<file path="src/rtl/bfp16_mult_pipe.sv">
// LANES-wide BF16 multiplier with RNE/RTZ rounding, DAZ inputs, flush-to-zero outputs and sticky flags.
// Fixed 3-cycle latency; the whole pipe stalls as one unit while a result waits and out_ready is low.
module bfp16_mult_pipe #(
  parameter int LANES = 4
) (
  input  logic                 clk,
  input  logic                 rst,
  input  logic                 in_valid,
  output logic                 in_ready,
  input  logic [16*LANES-1:0]  in_a,
  input  logic [16*LANES-1:0]  in_b,
  input  logic                 in_rnd,
  output logic                 out_valid,
  input  logic                 out_ready,
  output logic [16*LANES-1:0]  out_o,
  output logic [4*LANES-1:0]   out_exc,
  output logic [3:0]           flags,
  input  logic                 flags_clear
);

  localparam int LATENCY = 3;

  localparam logic [1:0] CLS_NORM = 2'd0;
  localparam logic [1:0] CLS_NAN  = 2'd1;
  localparam logic [1:0] CLS_INF  = 2'd2;
  localparam logic [1:0] CLS_ZERO = 2'd3;

  typedef struct packed {
    logic        sign;
    logic [1:0]  cls;
    logic        inv;
    logic [9:0]  esum;
    logic [15:0] prod;
  } s1_t;

  typedef struct packed {
    logic        sign;
    logic [1:0]  cls;
    logic        inv;
    logic [9:0]  expo;
    logic [7:0]  mant;
    logic        g;
    logic        r;
    logic        st;
  } s2_t;

  logic                 adv;
  logic [LATENCY-1:0]   vld_q;
  logic [1:0]           rnd_q;
  logic [16*LANES-1:0]  out_d;
  logic [16*LANES-1:0]  out_q;
  logic [4*LANES-1:0]   exc_d;
  logic [4*LANES-1:0]   exc_q;
  logic [3:0]           exc_or;
  logic [3:0]           flags_d;
  logic [3:0]           flags_q;

  assign out_valid = vld_q[LATENCY-1];
  assign in_ready  = ~out_valid | out_ready;
  assign adv       = in_ready;
  assign out_o     = out_q;
  assign out_exc   = exc_q;
  assign flags     = flags_q;

  for (genvar i = 0; i < LANES; i++) begin : g_lane
    logic [15:0] a;
    logic [15:0] b;
    logic        a_nan, a_inf, a_zero;
    logic        b_nan, b_inf, b_zero;
    logic        inv;
    s1_t         s1_d, s1_q;
    s2_t         s2_d, s2_q;
    logic        up;
    logic        carry;
    logic [8:0]  m9;
    logic [6:0]  frac;
    logic [9:0]  expf;
    logic [15:0] res;
    logic [3:0]  exc;

    assign a      = in_a[16*i +: 16];
    assign b      = in_b[16*i +: 16];
    assign a_nan  = (a[14:7] == 8'hFF) && (a[6:0] != 7'd0);
    assign a_inf  = (a[14:7] == 8'hFF) && (a[6:0] == 7'd0);
    assign a_zero = (a[14:7] == 8'h00);
    assign b_nan  = (b[14:7] == 8'hFF) && (b[6:0] != 7'd0);
    assign b_inf  = (b[14:7] == 8'hFF) && (b[6:0] == 7'd0);
    assign b_zero = (b[14:7] == 8'h00);
    assign inv    = (a_inf & b_zero) | (b_inf & a_zero);

    // Subnormal inputs share the zero class (exp == 0), so inf x subnormal is invalid too.
    always_comb begin
      s1_d.sign = a[15] ^ b[15];
      s1_d.inv  = inv;
      if (a_nan | b_nan | inv)  s1_d.cls = CLS_NAN;
      else if (a_inf | b_inf)   s1_d.cls = CLS_INF;
      else if (a_zero | b_zero) s1_d.cls = CLS_ZERO;
      else                      s1_d.cls = CLS_NORM;
      s1_d.esum = {2'b00, a[14:7]} + {2'b00, b[14:7]};
      s1_d.prod = 16'({1'b1, a[6:0]}) * 16'({1'b1, b[6:0]});
    end

    always_comb begin
      s2_d.sign = s1_q.sign;
      s2_d.cls  = s1_q.cls;
      s2_d.inv  = s1_q.inv;
      s2_d.expo = s1_q.esum - 10'd127 + {9'd0, s1_q.prod[15]};
      if (s1_q.prod[15]) begin
        s2_d.mant = s1_q.prod[15:8];
        s2_d.g    = s1_q.prod[7];
        s2_d.r    = s1_q.prod[6];
        s2_d.st   = |s1_q.prod[5:0];
      end else begin
        s2_d.mant = s1_q.prod[14:7];
        s2_d.g    = s1_q.prod[6];
        s2_d.r    = s1_q.prod[5];
        s2_d.st   = |s1_q.prod[4:0];
      end
    end

    // Rounding carry-out leaves mantissa 1.0000000 and bumps the exponent before the range check.
    always_comb begin
      up    = ~rnd_q[1] & s2_q.g & (s2_q.r | s2_q.st | s2_q.mant[0]);
      m9    = {1'b0, s2_q.mant} + {8'd0, up};
      carry = m9[8];
      frac  = carry ? m9[7:1] : m9[6:0];
      expf  = s2_q.expo + {9'd0, carry};
      res   = {s2_q.sign, expf[7:0], frac};
      exc   = {3'b000, s2_q.g | s2_q.r | s2_q.st};
      case (s2_q.cls)
        CLS_NAN: begin
          res = 16'h7FC0;
          exc = {s2_q.inv, 3'b000};
        end
        CLS_INF: begin
          res = {s2_q.sign, 15'h7F80};
          exc = 4'b0000;
        end
        CLS_ZERO: begin
          res = {s2_q.sign, 15'h0000};
          exc = 4'b0000;
        end
        default: begin
          if ($signed(expf) >= 10'sd255) begin
            res = {s2_q.sign, rnd_q[1] ? 15'h7F7F : 15'h7F80};
            exc = 4'b0101;
          end else if ($signed(expf) <= 10'sd0) begin
            res = {s2_q.sign, 15'h0000};
            exc = 4'b0011;
          end
        end
      endcase
    end

    assign out_d[16*i +: 16] = res;
    assign exc_d[4*i +: 4]   = exc;

    always_ff @(posedge clk) begin
      if (adv) begin
        s1_q <= s1_d;
        s2_q <= s2_d;
      end
    end
  end

  // A clear coinciding with a transfer still keeps that transfer's bits.
  always_comb begin
    exc_or = 4'b0000;
    for (int i = 0; i < LANES; i++) exc_or = exc_or | exc_q[4*i +: 4];
    flags_d = flags_clear ? 4'b0000 : flags_q;
    if (out_valid && out_ready) flags_d = flags_d | exc_or;
  end

  always_ff @(posedge clk) begin
    if (rst) begin
      vld_q   <= '0;
      rnd_q   <= '0;
      out_q   <= '0;
      exc_q   <= '0;
      flags_q <= '0;
    end else begin
      flags_q <= flags_d;
      if (adv) begin
        vld_q <= {vld_q[LATENCY-2:0], in_valid};
        rnd_q <= {rnd_q[0], in_rnd};
        if (vld_q[LATENCY-2]) begin
          out_q <= out_d;
          exc_q <= exc_d;
        end
      end
    end
  end

endmodule

</file>
<file path="config.mk">
export PLATFORM = ihp-sg13g2
export DESIGN_NAME = bfp16_mult_pipe
export DESIGN_NICKNAME = d
export VERILOG_FILES = /design/src/rtl/bfp16_mult_pipe.sv
export SDC_FILE = /design/constraint.sdc
export NUM_CORES = 1
export LEC_CHECK = 0
export BUFFER_PORTS_ARGS = -buffer_cell sg13g2_buf_4
export CAP_MARGIN = 0
export CORE_UTILIZATION = 50
export CTS_BUF_LIST = sg13g2_buf_8
export DETAILED_ROUTE_END_ITERATION = 10
export PLACE_DENSITY_LB_ADDON = 0.1
export SLEW_MARGIN = 30
export SYNTH_ARGS = -nofsm -noshare
export SYNTH_HDL_FRONTEND = slang
export SYNTH_SLANG_ARGS = --single-unit
</file>
<file path="constraint.sdc">
create_clock -name clk -period 3.1 [get_ports clk]
set_clock_uncertainty 0.1 [all_clocks]
set_input_delay 0.465 -clock clk [delete_from_list [all_inputs] [get_ports clk]]
set_output_delay 0.465 -clock clk [all_outputs]
set_load 0.005 [all_outputs]
</file>
<file path="ihp-sg13g2_excerpts/config.mk">
# Excerpt of ihp-sg13g2/config.mk
# A value set with ?= is a default, which the design's own settings replace.
export DONT_USE_CELLS += \
sg13g2_lgcp_1 \
sg13g2_sighold \
sg13g2_slgcp_1 \
sg13g2_dfrbp_2
export IO_PLACER_V ?= Metal2
export IO_PLACER_H ?= Metal3
export CORE_MARGIN ?= 17.5
export PLACE_DENSITY ?= 0.65
export MIN_ROUTING_LAYER    ?= Metal2
export MAX_ROUTING_LAYER    ?= Metal5
</file>
<file path="ihp-sg13g2_excerpts/tech.lef">
# Excerpt of ihp-sg13g2/lef/sg13g2_tech.lef
LAYER Metal1
  TYPE ROUTING ;
  DIRECTION HORIZONTAL ;
  PITCH 0.42 ;
  WIDTH 0.16 ;
END Metal1
LAYER Metal2
  TYPE ROUTING ;
  DIRECTION VERTICAL ;
  PITCH 0.48 ;
  WIDTH 0.20 ;
END Metal2
LAYER Metal3
  TYPE ROUTING ;
  DIRECTION HORIZONTAL ;
  PITCH 0.42 ;
  WIDTH 0.20 ;
END Metal3
LAYER Metal4
  TYPE ROUTING ;
  DIRECTION VERTICAL ;
  PITCH 0.48 ;
  WIDTH 0.20 ;
END Metal4
LAYER Metal5
  TYPE ROUTING ;
  DIRECTION HORIZONTAL ;
  PITCH 0.42 ;
  WIDTH 0.20 ;
END Metal5
# Excerpt of ihp-sg13g2/lef/sg13g2_stdcell.lef
SITE CoreSite
  CLASS CORE ;
  SIZE 0.48 BY 3.78 ;
END CoreSite
</file>
<file path="ihp-sg13g2_excerpts/setRC.tcl">
# Excerpt of ihp-sg13g2/setRC.tcl
# Resistance in kohm and capacitance in pF, per um of wire. Final timing uses extracted values instead.
set_layer_rc -layer Metal2 -resistance 2.53519E-03 -capacitance 1.69121E-04
set_layer_rc -layer Metal3 -resistance 1.54329E-03 -capacitance 1.82832E-04
set_layer_rc -layer Metal4 -resistance 6.31424E-04 -capacitance 1.66454E-04
set_layer_rc -layer Metal5 -resistance 6.84051E-04 -capacitance 8.57431E-05
set_wire_rc -signal -resistance 2.07259E-03 -capacitance 1.73072E-04
set_wire_rc -clock -resistance 2.48603E-03 -capacitance 1.44812E-04
</file>
<file path="ihp-sg13g2_excerpts/cells.lib">
/* Parts of the Liberty data used for synthesis and timing (excerpt, values as in the source). It
   holds, for a selection of cell families, the type with the most total area after synthesis of the
   first run. Some cells of the worst setup path after synthesis of the first run are included.
   Delay tables are given for some arcs of that path. Where several tables fit an arc's edges, the
   slowest sets its delay; tables that set no delay on this path are left out. Other cells,
   attributes and tables are omitted. */
/* ihp-sg13g2/lib/sg13g2_stdcell_typ_1p20V_25C.lib */
library (sg13g2_stdcell_typ_1p20V_25C) {
  delay_model : table_lookup;
  capacitive_load_unit (1,pf);
  leakage_power_unit : "1pW";
  time_unit : "1ns";
  voltage_unit : "1V";
  nom_temperature : 25;
  nom_voltage : 1.2;
  operating_conditions (sg13g2_stdcell_typ_1p20V_25C) {
    process : 1;
    temperature : 25;
    voltage : 1.2;
  }
  lu_table_template (TIMING_DELAY_7x7ds1) {
    variable_1 : input_net_transition;
    variable_2 : total_output_net_capacitance;
  }
  cell (sg13g2_a21oi_1) {
    area : 9.072;
    cell_leakage_power : 114.477;
    pin (Y) {
      direction : "output";
      function : "!((A1*A2)+B1)";
    }
    pin (A1) {
      direction : "input";
      capacitance : 0.00301392;
    }
    pin (A2) {
      direction : "input";
      capacitance : 0.00304949;
    }
    pin (B1) {
      direction : "input";
      capacitance : 0.00287829;
    }
  }
  cell (sg13g2_dfrbpq_1) {
    area : 48.9888;
    cell_leakage_power : 510.516;
    pin (Q) {
      direction : "output";
      function : "IQ";
    }
    pin (CLK) {
      direction : "input";
      capacitance : 0.00276968;
    }
    pin (D) {
      direction : "input";
      capacitance : 0.00141962;
    }
    pin (RESET_B) {
      direction : "input";
      capacitance : 0.00508666;
    }
    ff (IQ,IQN) {
      clear : "RESET_B'";
      clocked_on : "CLK";
      next_state : "D";
    }
  }
  cell (sg13g2_nand2_1) {
    area : 7.2576;
    cell_leakage_power : 81.2456;
    pin (Y) {
      direction : "output";
      function : "!(A*B)";
    }
    pin (A) {
      direction : "input";
      capacitance : 0.00288593;
    }
    pin (B) {
      direction : "input";
      capacitance : 0.00297812;
    }
  }
  cell (sg13g2_nand4_1) {
    area : 10.8864;
    pin (Y) {
      direction : "output";
      function : "!(A*B*C*D)";
      timing () {
        related_pin : "D";
        timing_sense : negative_unate;
        timing_type : combinational;
        cell_fall (TIMING_DELAY_7x7ds1) {
          index_1 ("0.0186, 0.0966, 0.174, 0.3294, 0.6408, 1.263, 2.5074");
          index_2 ("0.001, 0.0234, 0.039, 0.0648, 0.108, 0.18, 0.3");
          values ( \
            "0.0829563, 0.26089, 0.383439, 0.585524, 0.924268, 1.4886, 2.429", \
            "0.108794, 0.289985, 0.412895, 0.615797, 0.954387, 1.51909, 2.45905", \
            "0.1265, 0.313436, 0.436884, 0.639755, 0.978807, 1.54337, 2.48389", \
            "0.15249, 0.354015, 0.480567, 0.684932, 1.02435, 1.58912, 2.53059", \
            "0.187634, 0.422377, 0.557601, 0.77073, 1.11463, 1.68012, 2.62139", \
            "0.228723, 0.531543, 0.685669, 0.918641, 1.28188, 1.86062, 2.80524", \
            "0.284925, 0.693449, 0.885356, 1.15815, 1.56272, 2.18255, 3.1595" \
          );
        }
      }
    }
    pin (A) {
      direction : "input";
      capacitance : 0.00287103;
    }
    pin (B) {
      direction : "input";
      capacitance : 0.00301034;
    }
    pin (C) {
      direction : "input";
      capacitance : 0.00302907;
    }
    pin (D) {
      direction : "input";
      capacitance : 0.00299934;
    }
  }
  cell (sg13g2_o21ai_1) {
    area : 9.072;
    cell_leakage_power : 126.64;
    pin (Y) {
      direction : "output";
      function : "!((A1+A2)*B1)";
    }
    pin (A1) {
      direction : "input";
      capacitance : 0.00337155;
    }
    pin (A2) {
      direction : "input";
      capacitance : 0.0033406;
    }
    pin (B1) {
      direction : "input";
      capacitance : 0.00320963;
    }
  }
  cell (sg13g2_xnor2_1) {
    area : 14.5152;
    cell_leakage_power : 194.767;
    pin (Y) {
      direction : "output";
      function : "!(A^B)";
    }
    pin (A) {
      direction : "input";
      capacitance : 0.00562179;
    }
    pin (B) {
      direction : "input";
      capacitance : 0.00508831;
    }
  }
  cell (sg13g2_xor2_1) {
    area : 14.5152;
    pin (X) {
      direction : "output";
      function : "(A^B)";
      timing () {
        related_pin : "A";
        timing_sense : positive_unate;
        timing_type : combinational;
        when : "!B";
        cell_rise (TIMING_DELAY_7x7ds1) {
          index_1 ("0.0186, 0.0966, 0.174, 0.3294, 0.6408, 1.263, 2.5074");
          index_2 ("0.001, 0.0234, 0.039, 0.0648, 0.108, 0.18, 0.3");
          values ( \
            "0.0718354, 0.20564, 0.296091, 0.445045, 0.694123, 1.10901, 1.8009", \
            "0.108702, 0.241829, 0.332504, 0.481608, 0.731002, 1.14627, 1.83807", \
            "0.133612, 0.266107, 0.356604, 0.505868, 0.755481, 1.17018, 1.86198", \
            "0.170334, 0.302101, 0.392365, 0.541445, 0.790967, 1.2063, 1.8977", \
            "0.222817, 0.356297, 0.446345, 0.594935, 0.844276, 1.25952, 1.95092", \
            "0.293503, 0.432867, 0.521934, 0.669898, 0.91868, 1.33356, 2.0253", \
            "0.387629, 0.541088, 0.629822, 0.776436, 1.02483, 1.43892, 2.13028" \
          );
        }
      }
    }
    pin (A) {
      direction : "input";
      capacitance : 0.00574527;
    }
    pin (B) {
      direction : "input";
      capacitance : 0.00513561;
    }
  }
}
</file>
# == After elaboration in Yosys (flattened, before gate mapping) ==
# Index checks and enable logic that the tools add are counted.
# classes
eq_ne,20
n_reduce_logical,54
n_mux,43
mul,4
n_lt_le_gt_ge,8
n_addsub,20
bitwise,63
# ops
op,count
$pmux 16 s3,4
$mux 15,8
$add 10x1->10,8
$eq 8x8->1 const B,8
$logic_not 8->1,8
$mul 8x8->16,4
$logic_not 7->1,8
$reduce_bool 7->1,8
$ge 10x9->1 const B,4
$le 10x1->1 const B,4
$mux 10,4
$sub 10x7->10 const B,4
$or 1x1->1,37
$add 8x1->9,4
$add 8x8->9,4
$pmux 4 s2,4
$mux 7,4
$mux 2,12
$reduce_or 6->1,4
$reduce_or 5->1,4
$logic_and 1x1->1,17
$and 1x1->1,16
$eq 2x2->1 const B,8
$or 4x4->4,4
other kinds (8),22
# totals
output_inout_bits,86
reg_bits,309
in_bits,134
word_cells,273

# == Logic depth before layout (Yosys ltp) ==
# Gate-level depths: netlist of the first run.
# logic_depth
depth_word,9
depth_mapped,23
depth_no_buf,16

# == Worst setup path before layout of the first run ==
# OpenSTA, ideal clock, no wires.
# synth_path
path_kind,input-to-reg
from,input port in_a[1]
to,register g_lane[0].s1_q[13] (netlist bit)
setup_ns,0.131
path_buffers,4
arrival_ns,2.739
slack_ns,0.129
t_required_ns,2.869
stages,20
path_cell_list,buf_4 nand2_1 xnor2_1 xnor2_1 buf_4 xor2_1 xnor2_1 or3_1 nand3_1 buf_2 o21ai_1 a221oi_1 nor4_1 a21oi_2 a21o_1 buf_4 nand2b_1 mux2_1 o21ai_1 nand4_1
# synth_via
elab_chain_cells,1
# synth_lines
element,line_no,source
"start, declared",10,"input logic [16*LANES-1:0] in_a,"
$mul 8x8->16,100,"s1_d.prod = 16'({1'b1, a[6:0]}) * 16'({1'b1, b[6:0]});"
"end signal, assigned",160,s1_q <= s1_d;
"end, declared",71,"s1_t s1_d, s1_q;"
# No other way between the ends.
# A chain may end at the register's enable or synchronous reset.

# == Worst setup path in the final report of the first run ==
# layout_path
from,register rnd_q[1]
to,"register out_q[6], in the netlist out_o[6]"
# layout_via
elab_chain_cells,9
word_cells_on_any_way,12
classes_between,2 x add/sub; 2 x order compare; 5 x mux; 3 x bitwise
# layout_lines
element,line_no,source
"start, declared",49,logic [1:0] rnd_q;
"start signal, assigned",185,"rnd_q <= {rnd_q[0], in_rnd};"
$not 1->1,123,up = ~rnd_q[1] & s2_q.g & (s2_q.r | s2_q.st | s2_q.mant[0]);
$and 1x1->1 (2 in series),123,
$add 8x1->9,124,"m9 = {1'b0, s2_q.mant} + {8'd0, up};"
$add 10x1->10,127,"expf = s2_q.expo + {9'd0, carry};"
$le 10x1->1,147,end else if ($signed(expf) <= 10'sd0) begin
$mux 15,147,
$mux 15 *,144,if ($signed(expf) >= 10'sd255) begin
$pmux 16 s3 *,130,case (s2_q.cls)
"end signal, assigned",187,out_q <= out_d;
"end, declared",51,logic [16*LANES-1:0] out_q;
# Mark *: on every way between the ends. The rest lies on a longest branch, timed or not.

# == Cells and area after synthesis of the first run, for the excerpt's cell types ==
# synth_cell_usage
cell,count,area_um2
dfrbpq_1,305,14941.6
xnor2_1,334,4848.1
o21ai_1,502,4554.1
nand2_1,531,3853.8
a21oi_1,324,2939.3
xor2_1,126,1828.9
nand4_1,57,620.5
other types (30),2013,18464.7
all cells,4192,52051.0

# == Cell delays on the worst setup path before layout of the first run ==
# OpenSTA, ideal clock, no wires.
# synth_path_start
path_kind,input-to-reg
input_arrival_ns,0.4650
# synth_path_arcs
cell,arc,edges,input_slew_ns,load_cap_pF,arc_delay_ns,out_arrival_ns
buf_4,A to X,rise to rise,0.0000,0.0242,0.0798,0.5448
nand2_1,B to Y,rise to fall,0.0405,0.0056,0.0617,0.6065
xnor2_1,A to Y,fall to rise,0.0466,0.0051,0.0888,0.6953
xnor2_1,B to Y,rise to rise,0.0760,0.0039,0.1005,0.7958
buf_4,A to X,rise to rise,0.0709,0.0196,0.1142,0.9100
xor2_1,A to X,rise to rise,0.0388,0.0141,0.1598,1.0698
xnor2_1,A to Y,rise to rise,0.1443,0.0118,0.1618,1.2316
or3_1,A to X,rise to rise,0.1354,0.0060,0.1346,1.3661
nand3_1,B to Y,rise to fall,0.0395,0.0026,0.0699,1.4361
buf_2,A to X,fall to fall,0.0599,0.0146,0.0986,1.5347
o21ai_1,A1 to Y,fall to rise,0.0365,0.0088,0.1280,1.6627
a221oi_1,B1 to Y,rise to fall,0.1292,0.0030,0.0959,1.7586
nor4_1,A to Y,fall to rise,0.0764,0.0114,0.2589,2.0175
a21oi_2,A1 to Y,rise to fall,0.2520,0.0112,0.1257,2.1432
a21o_1,A2 to X,fall to fall,0.0891,0.0036,0.1362,2.2794
buf_4,A to X,fall to fall,0.0297,0.0118,0.0753,2.3547
nand2b_1,B to Y,fall to rise,0.0247,0.0051,0.0402,2.3949
mux2_1,S to X,rise to fall,0.0361,0.0033,0.1528,2.5477
o21ai_1,A1 to Y,fall to rise,0.0362,0.0031,0.0882,2.6359
nand4_1,D to Y,rise to fall,0.0696,0.0014,0.1033,2.7392
# synth_path_end
arrival_ns,2.7392
t_required_ns,2.8687
slack_ns,0.1295

==> results of run 1 <==
==> power by group through the flow <==
stage / combinational [uW] / clock (uW) / sequential [uW]
3_3_place_gp: 4490 / 0 / 7160
2_1_floorplan: 3880 / 0 / 6810
5_1_grt: 5120 / 2340 / 7210
4_1_cts: 4560 / 2200 / 7130
3_5_place_dp: 4550 / 0 / 7180
6_report: 4560 / 2170 / 7120
==> final timing paths <==
check                               startpoint  depth (start not counted)  slack [ns]                            to
setup / recovery         rnd_q[1]$_SDFFE_PP0P_                         16        0.21         out_o[6]$_SDFFE_PP0P_
hold / removal    g_lane[2].s1_q[18]$_DFFE_PP_                          2        0.18  g_lane[2].s1_q[18]$_DFFE_PP_
setup reg to reg         rnd_q[1]$_SDFFE_PP0P_                         16        0.21         out_o[6]$_SDFFE_PP0P_
hold reg to reg   g_lane[2].s1_q[18]$_DFFE_PP_                          2        0.18  g_lane[2].s1_q[18]$_DFFE_PP_
==> synthesized netlist by cell type (78+ instances only) <==
library cell     count
sg13g2_a21oi_1     324
sg13g2_a221oi_1     81
sg13g2_a22oi_1     109
sg13g2_and2_1      134
sg13g2_buf_1       405
sg13g2_buf_2        90
sg13g2_dfrbpq_1    305
sg13g2_inv_1       165
sg13g2_nand2_1     531
sg13g2_nand2b_1     78
sg13g2_nand3_1     123
sg13g2_nor2_1      329
sg13g2_nor3_1       80
sg13g2_o21ai_1     502
sg13g2_xnor2_1     334
sg13g2_xor2_1      126
==> routing by layer <==
| layer | share of wire [%] | vias to the layer above | wire (um) |
|---|---|---|---|
| Metal1 | - | 15000 | - |
| Metal2 | 49 | 11900 | 50500 |
| Metal3 | 49 | 352 | 51000 |
| Metal4 | 1.8 | 4 | 1880 |
| Metal5 | 0.022 | - | 23 |
==> worst max-delay path, stage by stage (launching register included) <==
cell and delay, ns:
sg13g2_dfrbpq_1 0.33, sg13g2_nand2b_1 0.17, sg13g2_nor2_1 0.17, sg13g2_and4_1 0.24, sg13g2_and3_1 0.15, sg13g2_and3_1 0.21, sg13g2_and2_1 0.21, sg13g2_nand3_1 0.17
sg13g2_nor2_1 0.13, sg13g2_xnor2_1 0.12, sg13g2_nor2b_1 0.17, sg13g2_nand2_1 0.22, sg13g2_o21ai_1 0.09, sg13g2_o21ai_1 0.11, sg13g2_nor2_1 0.08, sg13g2_a21oi_1 0.04
sg13g2_nor2_1 0.05
==> cells by family after synthesis <==
group                     after synthesis  synth area share [%]
and+or+nand+nor                      1599                  26.0
AOI/OAI and AO/OA                    1076                  20.4
buffers and inverters                 708                  10.6
xor gates and xnor gates              460                  12.8
DFF                                   305                  28.7
muxes                                  43                  1.50
other                                   1                0.0139
==> what timing repair did <==
item	in CTS	in global routing
setup buffers	0	2
resized for setup	0	1
hold buffers	0	0
endpoints found under the setup margin	0	5
==> flip-flops by register name, summed over array words and instances (netlist names) <==
register / count
out_exc: 16
g_lane.s2_q: 100
rnd_q: 2
flags: 4
out_o: 64
vld_q: 3
g_lane.s1_q: 116
==> stage by stage <==
step / total power, uW / setup TNS (ns) / setup slack, ns / std cells
2_1_floorplan: 10700 / 0 / 0.130 / 4496
3_3_place_gp: 11700 / 0 / 0.0346 / 4683
3_5_place_dp: 11700 / -0.0562 / -0.0250 / 4683
4_1_cts: 13900 / 0 / 0.252 / 4736
5_1_grt: 14700 / -0.00198 / -0.00198 / 4738
6_report: 13800 / 0 / 0.215 / 4738
==> cell type report <==
cell class,instances,share of cell area [%]
Clock inverter,3,0.0313
Timing Repair Buffer,731,12.1
Tie cell,305,3.82
Inverter,166,1.56
Sequential cell,305,25.8
Clock buffer,50,2.04
Multi-Input combinational cell,3178,54.6
==> run_summary.xml, run 1 <==
<?xml version="1.0" encoding="UTF-8"?>
<metrics>
  <group name="route">
    <metric name="post_drt_via_cell_ratio" unit="">5.74</metric>
    <metric name="dr_total_vias" unit="">27200</metric>
    <metric name="detailedRoute.firstPassIterationCount" unit="">5</metric>
    <metric name="wire_per_inst" unit="um">21.8</metric>
    <metric name="wl" unit="um">103000</metric>
    <metric name="first_iter_violations" unit="">1363</metric>
    <metric name="drtAntennaViolNets" unit="">0</metric>
    <metric name="drc" unit="">0</metric>
  </group>
  <group name="run_status">
    <metric name="run_status" unit="">finished, final reports clean</metric>
  </group>
  <group name="floorplan">
    <metric name="coreArea" unit="mm2">0.102</metric>
    <metric name="std_cell_rows" unit="">84</metric>
    <metric name="design.portCount" unit="">220</metric>
    <metric name="die-height" unit="um">358</metric>
    <metric name="design.die.area" unit="mm2">0.128</metric>
    <metric name="tap-cell-count" unit="">0</metric>
    <metric name="initial_utilization" unit="%">50.9</metric>
    <metric name="fp.dieW" unit="um">358</metric>
  </group>
  <group name="power">
    <metric name="power.switching" unit="uW">3980</metric>
    <metric name="sw_frac_of_total" unit="%">28.8</metric>
    <metric name="sequentialPowerShare" unit="%">51.4</metric>
    <metric name="cellPowerDensity" unit="mW/mm2">239</metric>
    <metric name="cellInternalPower" unit="uW">9860</metric>
    <metric name="power_frac_clock" unit="%">15.7</metric>
    <metric name="ir_worst_vdd" unit="uV">6760</metric>
    <metric name="power_frac_comb" unit="%">32.9</metric>
    <metric name="p_leak" unit="uW">3.01</metric>
  </group>
  <group name="timing">
    <metric name="hold-worst-slack" unit="ns">0.181</metric>
    <metric name="hold_viol" unit="">0</metric>
    <metric name="fmax" unit="GHz">0.347</metric>
    <metric name="grt_setup_unrepaired" unit="">true</metric>
    <metric name="period_minus_slack" unit="ns">2.89</metric>
    <metric name="relSlewSlack" unit="%">82.7</metric>
    <metric name="endpoints_failing_setup" unit="">0</metric>
    <metric name="finalMaxSlewViolations" unit="">0</metric>
    <metric name="drv_fanout" unit="">0</metric>
    <metric name="timing.final.crit_share" unit="%">93.1</metric>
    <metric name="max_slew.worst_pin.slew" unit="ns">0.433</metric>
  </group>
  <group name="worst_setup_path">
    <metric name="critPathCaptureType" unit="">flip-flop</metric>
    <metric name="worstSetupPathType" unit="">reg -&gt; reg</metric>
    <metric name="cp_max_fo" unit="">8</metric>
    <metric name="cp_data_required_time" unit="ns">3.17</metric>
    <metric name="worstPathArrival" unit="ns">2.95</metric>
    <metric name="cp-start-kind" unit="">flip-flop</metric>
  </group>
  <group name="grt">
    <metric name="metal4_demand_to_capacity_share_in_global_routing" unit="%">0.00990</metric>
    <metric name="busiest_layer" unit="">Metal2</metric>
    <metric name="number_of_antenna_violations_at_the_first_check_in_global_routing" unit="">0</metric>
    <metric name="grt_first_pass_wirelength" unit="um">164000</metric>
    <metric name="globalRoutemetal3Util" unit="%">18.5</metric>
    <metric name="first_global_vias" unit="">27300</metric>
    <metric name="grt_remaining_overflow" unit="">0</metric>
    <metric name="largest_net_degree_at_the_start_of_global_routing" unit="">9</metric>
    <metric name="groute.layer.metal2.usage" unit="%">22.8</metric>
    <metric name="grt_usage" unit="%">10.3</metric>
  </group>
  <group name="cells_and_area">
    <metric name="post_route_cells_drive_above_1_share" unit="%">6.86</metric>
    <metric name="final_net_count" unit="">4869</metric>
    <metric name="syn_to_final_growth" unit="%">11.2</metric>
    <metric name="total_area_of_multi_input_combinational_cells" unit="mm2">0.0316</metric>
    <metric name="sequential_cell_area" unit="mm2">0.0149</metric>
    <metric name="mostFrequentLayoutCells" unit="">sg13g2_nand2_1 (530), sg13g2_o21ai_1 (502), sg13g2_buf_1 (471)</metric>
    <metric name="final_common_cell" unit="">sg13g2_nand2_1</metric>
    <metric name="postLayoutCoreUtil" unit="%">56.6</metric>
    <metric name="final_area" unit="mm2">0.0579</metric>
    <metric name="nFillCells" unit="">6018</metric>
    <metric name="antenna_cells" unit="">0</metric>
  </group>
  <group name="clocking">
    <metric name="cts_num_sinks" unit="">305</metric>
    <metric name="clkTransAtPathRegs" unit="ns">0.03</metric>
    <metric name="clock_tree.buffer_depth" unit="">3</metric>
    <metric name="clk-insertion-delay-late" unit="ns">0.30</metric>
    <metric name="numCtsBuffers" unit="">48</metric>
    <metric name="h-tree-depth" unit="">3</metric>
    <metric name="cts_root_buf" unit="">sg13g2_buf_8</metric>
    <metric name="cts_tree" unit="">built</metric>
  </group>
  <group name="synth">
    <metric name="yosys.area.top_type_share" unit="%">28.7</metric>
    <metric name="ys_seq_elements" unit="">305</metric>
    <metric name="synthDominantAreaCellType" unit="">sg13g2_dfrbpq_1</metric>
    <metric name="syn-mean-instance-area" unit="um2">12.4</metric>
    <metric name="synth.top_cells.by_area" unit="">sg13g2_dfrbpq_1 (29%), sg13g2_xnor2_1 (9.3%), sg13g2_o21ai_1 (8.7%)</metric>
    <metric name="synthesis.area" unit="mm2">0.0521</metric>
    <metric name="synth_warnings" unit="">1</metric>
    <metric name="yosys_most_used_dff" unit="">sg13g2_dfrbpq_1</metric>
    <metric name="sequential_area_share_after_synthesis" unit="%">28.7</metric>
    <metric name="netlist_instances" unit="">4192</metric>
    <metric name="synthDistinctLibCells" unit="">37</metric>
  </group>
  <group name="placed_design">
    <metric name="placed_area" unit="mm2">0.0567</metric>
    <metric name="portBuffers" unit="">219</metric>
    <metric name="globalplace.congestion" unit="">0.506</metric>
    <metric name="dp.final_hpwl" unit="um">86000</metric>
  </group>
  <group name="run">
    <metric name="drv.max_cap_violation_count" unit="">0</metric>
  </group>
  <group name="hold_path">
    <metric name="tightest_hold_check_type" unit="">reg -&gt; reg</metric>
  </group>
</metrics>
Note: power is estimated with default switching activity, not from simulation.
==> inputs of run 2 (changes only) <==
--- a/config.mk
+++ b/config.mk
@@ -7,7 +7,7 @@
 export LEC_CHECK = 0
 export BUFFER_PORTS_ARGS = -buffer_cell sg13g2_buf_4
 export CAP_MARGIN = 0
-export CORE_UTILIZATION = 50
+export CORE_UTILIZATION = 58
 export CTS_BUF_LIST = sg13g2_buf_8
 export DETAILED_ROUTE_END_ITERATION = 10
 export PLACE_DENSITY_LB_ADDON = 0.1
==> run 2 against run 1 <==
First-iteration DRC count increased by 11%; routed wire length decreased by 1.4%; die area decreased by 12%; largest cell class unchanged; cell count decreased by 0.78%; sequential share of layout area increased by 0.10 points.
==> run_summary.xml, run 2 (same netlist as run 1, synthesis figures left out) <==
<?xml version="1.0" encoding="UTF-8"?>
<metrics>
  <group name="worst_setup_path">
    <metric name="critical_path.reg2reg.endpoint" unit="">out_o[6]$_SDFFE_PP0P_</metric>
    <metric name="cp_max_fo" unit="">8</metric>
    <metric name="cp_data_required_time" unit="ns">3.17</metric>
    <metric name="cp-start-kind" unit="">flip-flop</metric>
    <metric name="worst-r2r-cell-count" unit="">16</metric>
    <metric name="critPathCaptureType" unit="">flip-flop</metric>
    <metric name="worstSetupPathType" unit="">reg -&gt; reg</metric>
    <metric name="setup.reg_to_reg.worst_slack" unit="ns">0.27</metric>
    <metric name="worstPathArrival" unit="ns">2.90</metric>
    <metric name="crit-reg2reg-launch" unit="">rnd_q[1]$_SDFFE_PP0P_</metric>
  </group>
  <group name="run_status">
    <metric name="run_status" unit="">finished, final reports clean</metric>
  </group>
  <group name="timing">
    <metric name="endpoints_failing_setup" unit="">0</metric>
    <metric name="fmax" unit="GHz">0.353</metric>
    <metric name="timing.final.crit_share" unit="%">91.3</metric>
    <metric name="drv_fanout" unit="">0</metric>
    <metric name="finalMaxSlewViolations" unit="">0</metric>
    <metric name="period_minus_slack" unit="ns">2.83</metric>
    <metric name="relSlewSlack" unit="%">81.2</metric>
    <metric name="hold_viol" unit="">0</metric>
    <metric name="layout_setup_ws" unit="ns">0.269</metric>
    <metric name="max_slew.worst_pin.slew" unit="ns">0.470</metric>
    <metric name="fin_tns_setup" unit="ns">0</metric>
  </group>
  <group name="grt">
    <metric name="number_of_antenna_violations_at_the_first_check_in_global_routing" unit="">0</metric>
    <metric name="first_global_vias" unit="">27200</metric>
    <metric name="largest_net_degree_at_the_start_of_global_routing" unit="">9</metric>
    <metric name="grt_remaining_overflow" unit="">0</metric>
    <metric name="grt_usage" unit="%">11.6</metric>
    <metric name="grt_first_pass_wirelength" unit="um">164000</metric>
  </group>
  <group name="cells_and_area">
    <metric name="mostFrequentLayoutCells" unit="">sg13g2_nand2_1 (531), sg13g2_o21ai_1 (502), sg13g2_buf_1 (441)</metric>
    <metric name="largest_register_ffs" unit="">116</metric>
    <metric name="antenna_cells" unit="">0</metric>
    <metric name="final_common_cell" unit="">sg13g2_nand2_1</metric>
    <metric name="final_net_count" unit="">4834</metric>
    <metric name="post_route_cells_drive_above_1_share" unit="%">6.79</metric>
    <metric name="syn_to_final_growth" unit="%">10.8</metric>
    <metric name="postLayoutCoreUtil" unit="%">65.4</metric>
    <metric name="largest-register" unit="">g_lane.s1_q</metric>
  </group>
  <group name="hold_path">
    <metric name="tightest_hold_check_type" unit="">reg -&gt; reg</metric>
    <metric name="worstHoldEndpoint" unit="">g_lane[2].s1_q[1]$_DFFE_PP_</metric>
    <metric name="whs_path_cells" unit="">2</metric>
    <metric name="worst_hold_startpoint" unit="">g_lane[2].s1_q[1]$_DFFE_PP_</metric>
  </group>
  <group name="power">
    <metric name="cellInternalPower" unit="uW">9830</metric>
    <metric name="cellPowerDensity" unit="mW/mm2">241</metric>
    <metric name="power.switching" unit="uW">4060</metric>
    <metric name="sequentialPowerShare" unit="%">51.2</metric>
    <metric name="finalPower" unit="uW">13900</metric>
    <metric name="power_frac_clock" unit="%">15.6</metric>
    <metric name="ir_worst_vdd" unit="uV">15900</metric>
    <metric name="p_leak" unit="uW">2.16</metric>
    <metric name="power_frac_comb" unit="%">33.2</metric>
    <metric name="sw_frac_of_total" unit="%">29.2</metric>
  </group>
  <group name="route">
    <metric name="wire_per_inst" unit="um">21.7</metric>
    <metric name="post_drt_via_cell_ratio" unit="">5.91</metric>
    <metric name="first_iter_violations" unit="">1518</metric>
    <metric name="drc" unit="">0</metric>
    <metric name="drtAntennaViolNets" unit="">0</metric>
    <metric name="dr_total_vias" unit="">27800</metric>
    <metric name="wl" unit="um">102000</metric>
    <metric name="detailedRoute.firstPassIterationCount" unit="">5</metric>
  </group>
  <group name="clocking">
    <metric name="cts_num_sinks" unit="">305</metric>
    <metric name="cts_post_setup_buffers_inserted" unit="">0</metric>
    <metric name="post_cts_resized" unit="">0</metric>
    <metric name="clkTransAtPathRegs" unit="ns">0.03</metric>
    <metric name="cts_tree" unit="">built</metric>
    <metric name="clk-insertion-delay-late" unit="ns">0.30</metric>
    <metric name="h-tree-depth" unit="">3</metric>
    <metric name="numCtsBuffers" unit="">48</metric>
    <metric name="clock_tree.buffer_depth" unit="">3</metric>
    <metric name="cts_hold_buf" unit="">0</metric>
    <metric name="cts_root_buf" unit="">sg13g2_buf_8</metric>
  </group>
  <group name="floorplan">
    <metric name="coreArea" unit="mm2">0.0882</metric>
    <metric name="design.portCount" unit="">220</metric>
    <metric name="die-height" unit="um">335</metric>
    <metric name="fp.dieW" unit="um">335</metric>
    <metric name="std_cell_rows" unit="">78</metric>
    <metric name="initial_utilization" unit="%">59.0</metric>
    <metric name="tap-cell-count" unit="">0</metric>
    <metric name="design.die.area" unit="mm2">0.112</metric>
  </group>
  <group name="run">
    <metric name="drv.max_cap_violation_count" unit="">0</metric>
  </group>
  <group name="placed_design">
    <metric name="globalplace.congestion" unit="">0.516</metric>
    <metric name="dp.final_hpwl" unit="um">84500</metric>
    <metric name="placement.setup.worst_slack" unit="ns">-0.00339</metric>
    <metric name="portBuffers" unit="">219</metric>
  </group>
</metrics>
## run 2: cell count changes in the layout (fill, tap and decap cells not counted), sizes merged
cell	delta
buf	-36
inv	-1
## run 2: stage by stage
step	instance area (um2)	instances	hold slack [ns]
5_1_grt	57700	4701	0.196
4_1_cts	57700	4701	0.186
3_3_place_gp	56500	4649	0.173
6_report	57700	4701	0.183
3_5_place_dp	56500	4650	0.177
2_1_floorplan	54300	4496	0.162
## run 2: cell type report
cell class / instances / area (um2)
Fill cell: 4818 / 30500
Clock inverter: 2 / 23.6
Timing Repair Buffer: 696 / 6810
Multi-Input combinational cell: 3178 / 31600
Clock buffer: 49 / 1160
Sequential cell: 305 / 14900
Inverter: 166 / 905
Tie cell: 305 / 2210
## run 2: power by group through the flow
stage | registers (uW) | clock network, uW | logic, uW
2_1_floorplan | 6810 | 0 | 3880
3_3_place_gp | 7140 | 0 | 4500
3_5_place_dp | 7160 | 0 | 4590
4_1_cts | 7110 | 2180 | 4600
5_1_grt | 7200 | 2310 | 5170
6_report | 7110 | 2170 | 4610
## run 2: how the worst max path moves through the flow
stage	from	end	slack (ns)	depth (start not counted)
after global placement	in_b[34]	g_lane[2].s1_q[11]$_DFFE_PP_	0.07	19
after CTS	rnd_q[1]$_SDFFE_PP0P_	out_o[42]$_SDFFE_PP0P_	0.18	13
after detailed placement	in_b[34]	g_lane[2].s1_q[12]$_DFFE_PP_	-0.003	19
final	rnd_q[1]$_SDFFE_PP0P_	out_o[6]$_SDFFE_PP0P_	0.27	16
after floorplan	in_a[1]	g_lane[0].s1_q[13]$_DFFE_PP_	0.13	20
after global routing	rnd_q[1]$_SDFFE_PP0P_	out_o[38]$_SDFFE_PP0P_	-0.004	16
## run 2: per-layer routing
metal	share of wire (%)	global-route usage (%)	vias up	wire, um
Metal1	-	-	14900	-
Metal2	51	27.9	12300	52400
Metal3	46	19.3	587	46800
Metal4	2.7	0.0529	9	2800
Metal5	0.047	0	-	48
## run 2: critical path: stages, from the launching register on
cell and delay (ns):
sg13g2_dfrbpq_1 0.30, sg13g2_nand2b_1 0.17, sg13g2_nor2_1 0.17, sg13g2_and4_1 0.23, sg13g2_and3_1 0.15, sg13g2_and3_1 0.20, sg13g2_and2_1 0.21, sg13g2_nand3_1 0.17
sg13g2_nor2_1 0.13, sg13g2_xnor2_1 0.12, sg13g2_nor2b_1 0.17, sg13g2_nand2_1 0.21, sg13g2_o21ai_1 0.09, sg13g2_o21ai_1 0.09, sg13g2_nor2_1 0.10, sg13g2_a21oi_1 0.05
sg13g2_nor2_1 0.06
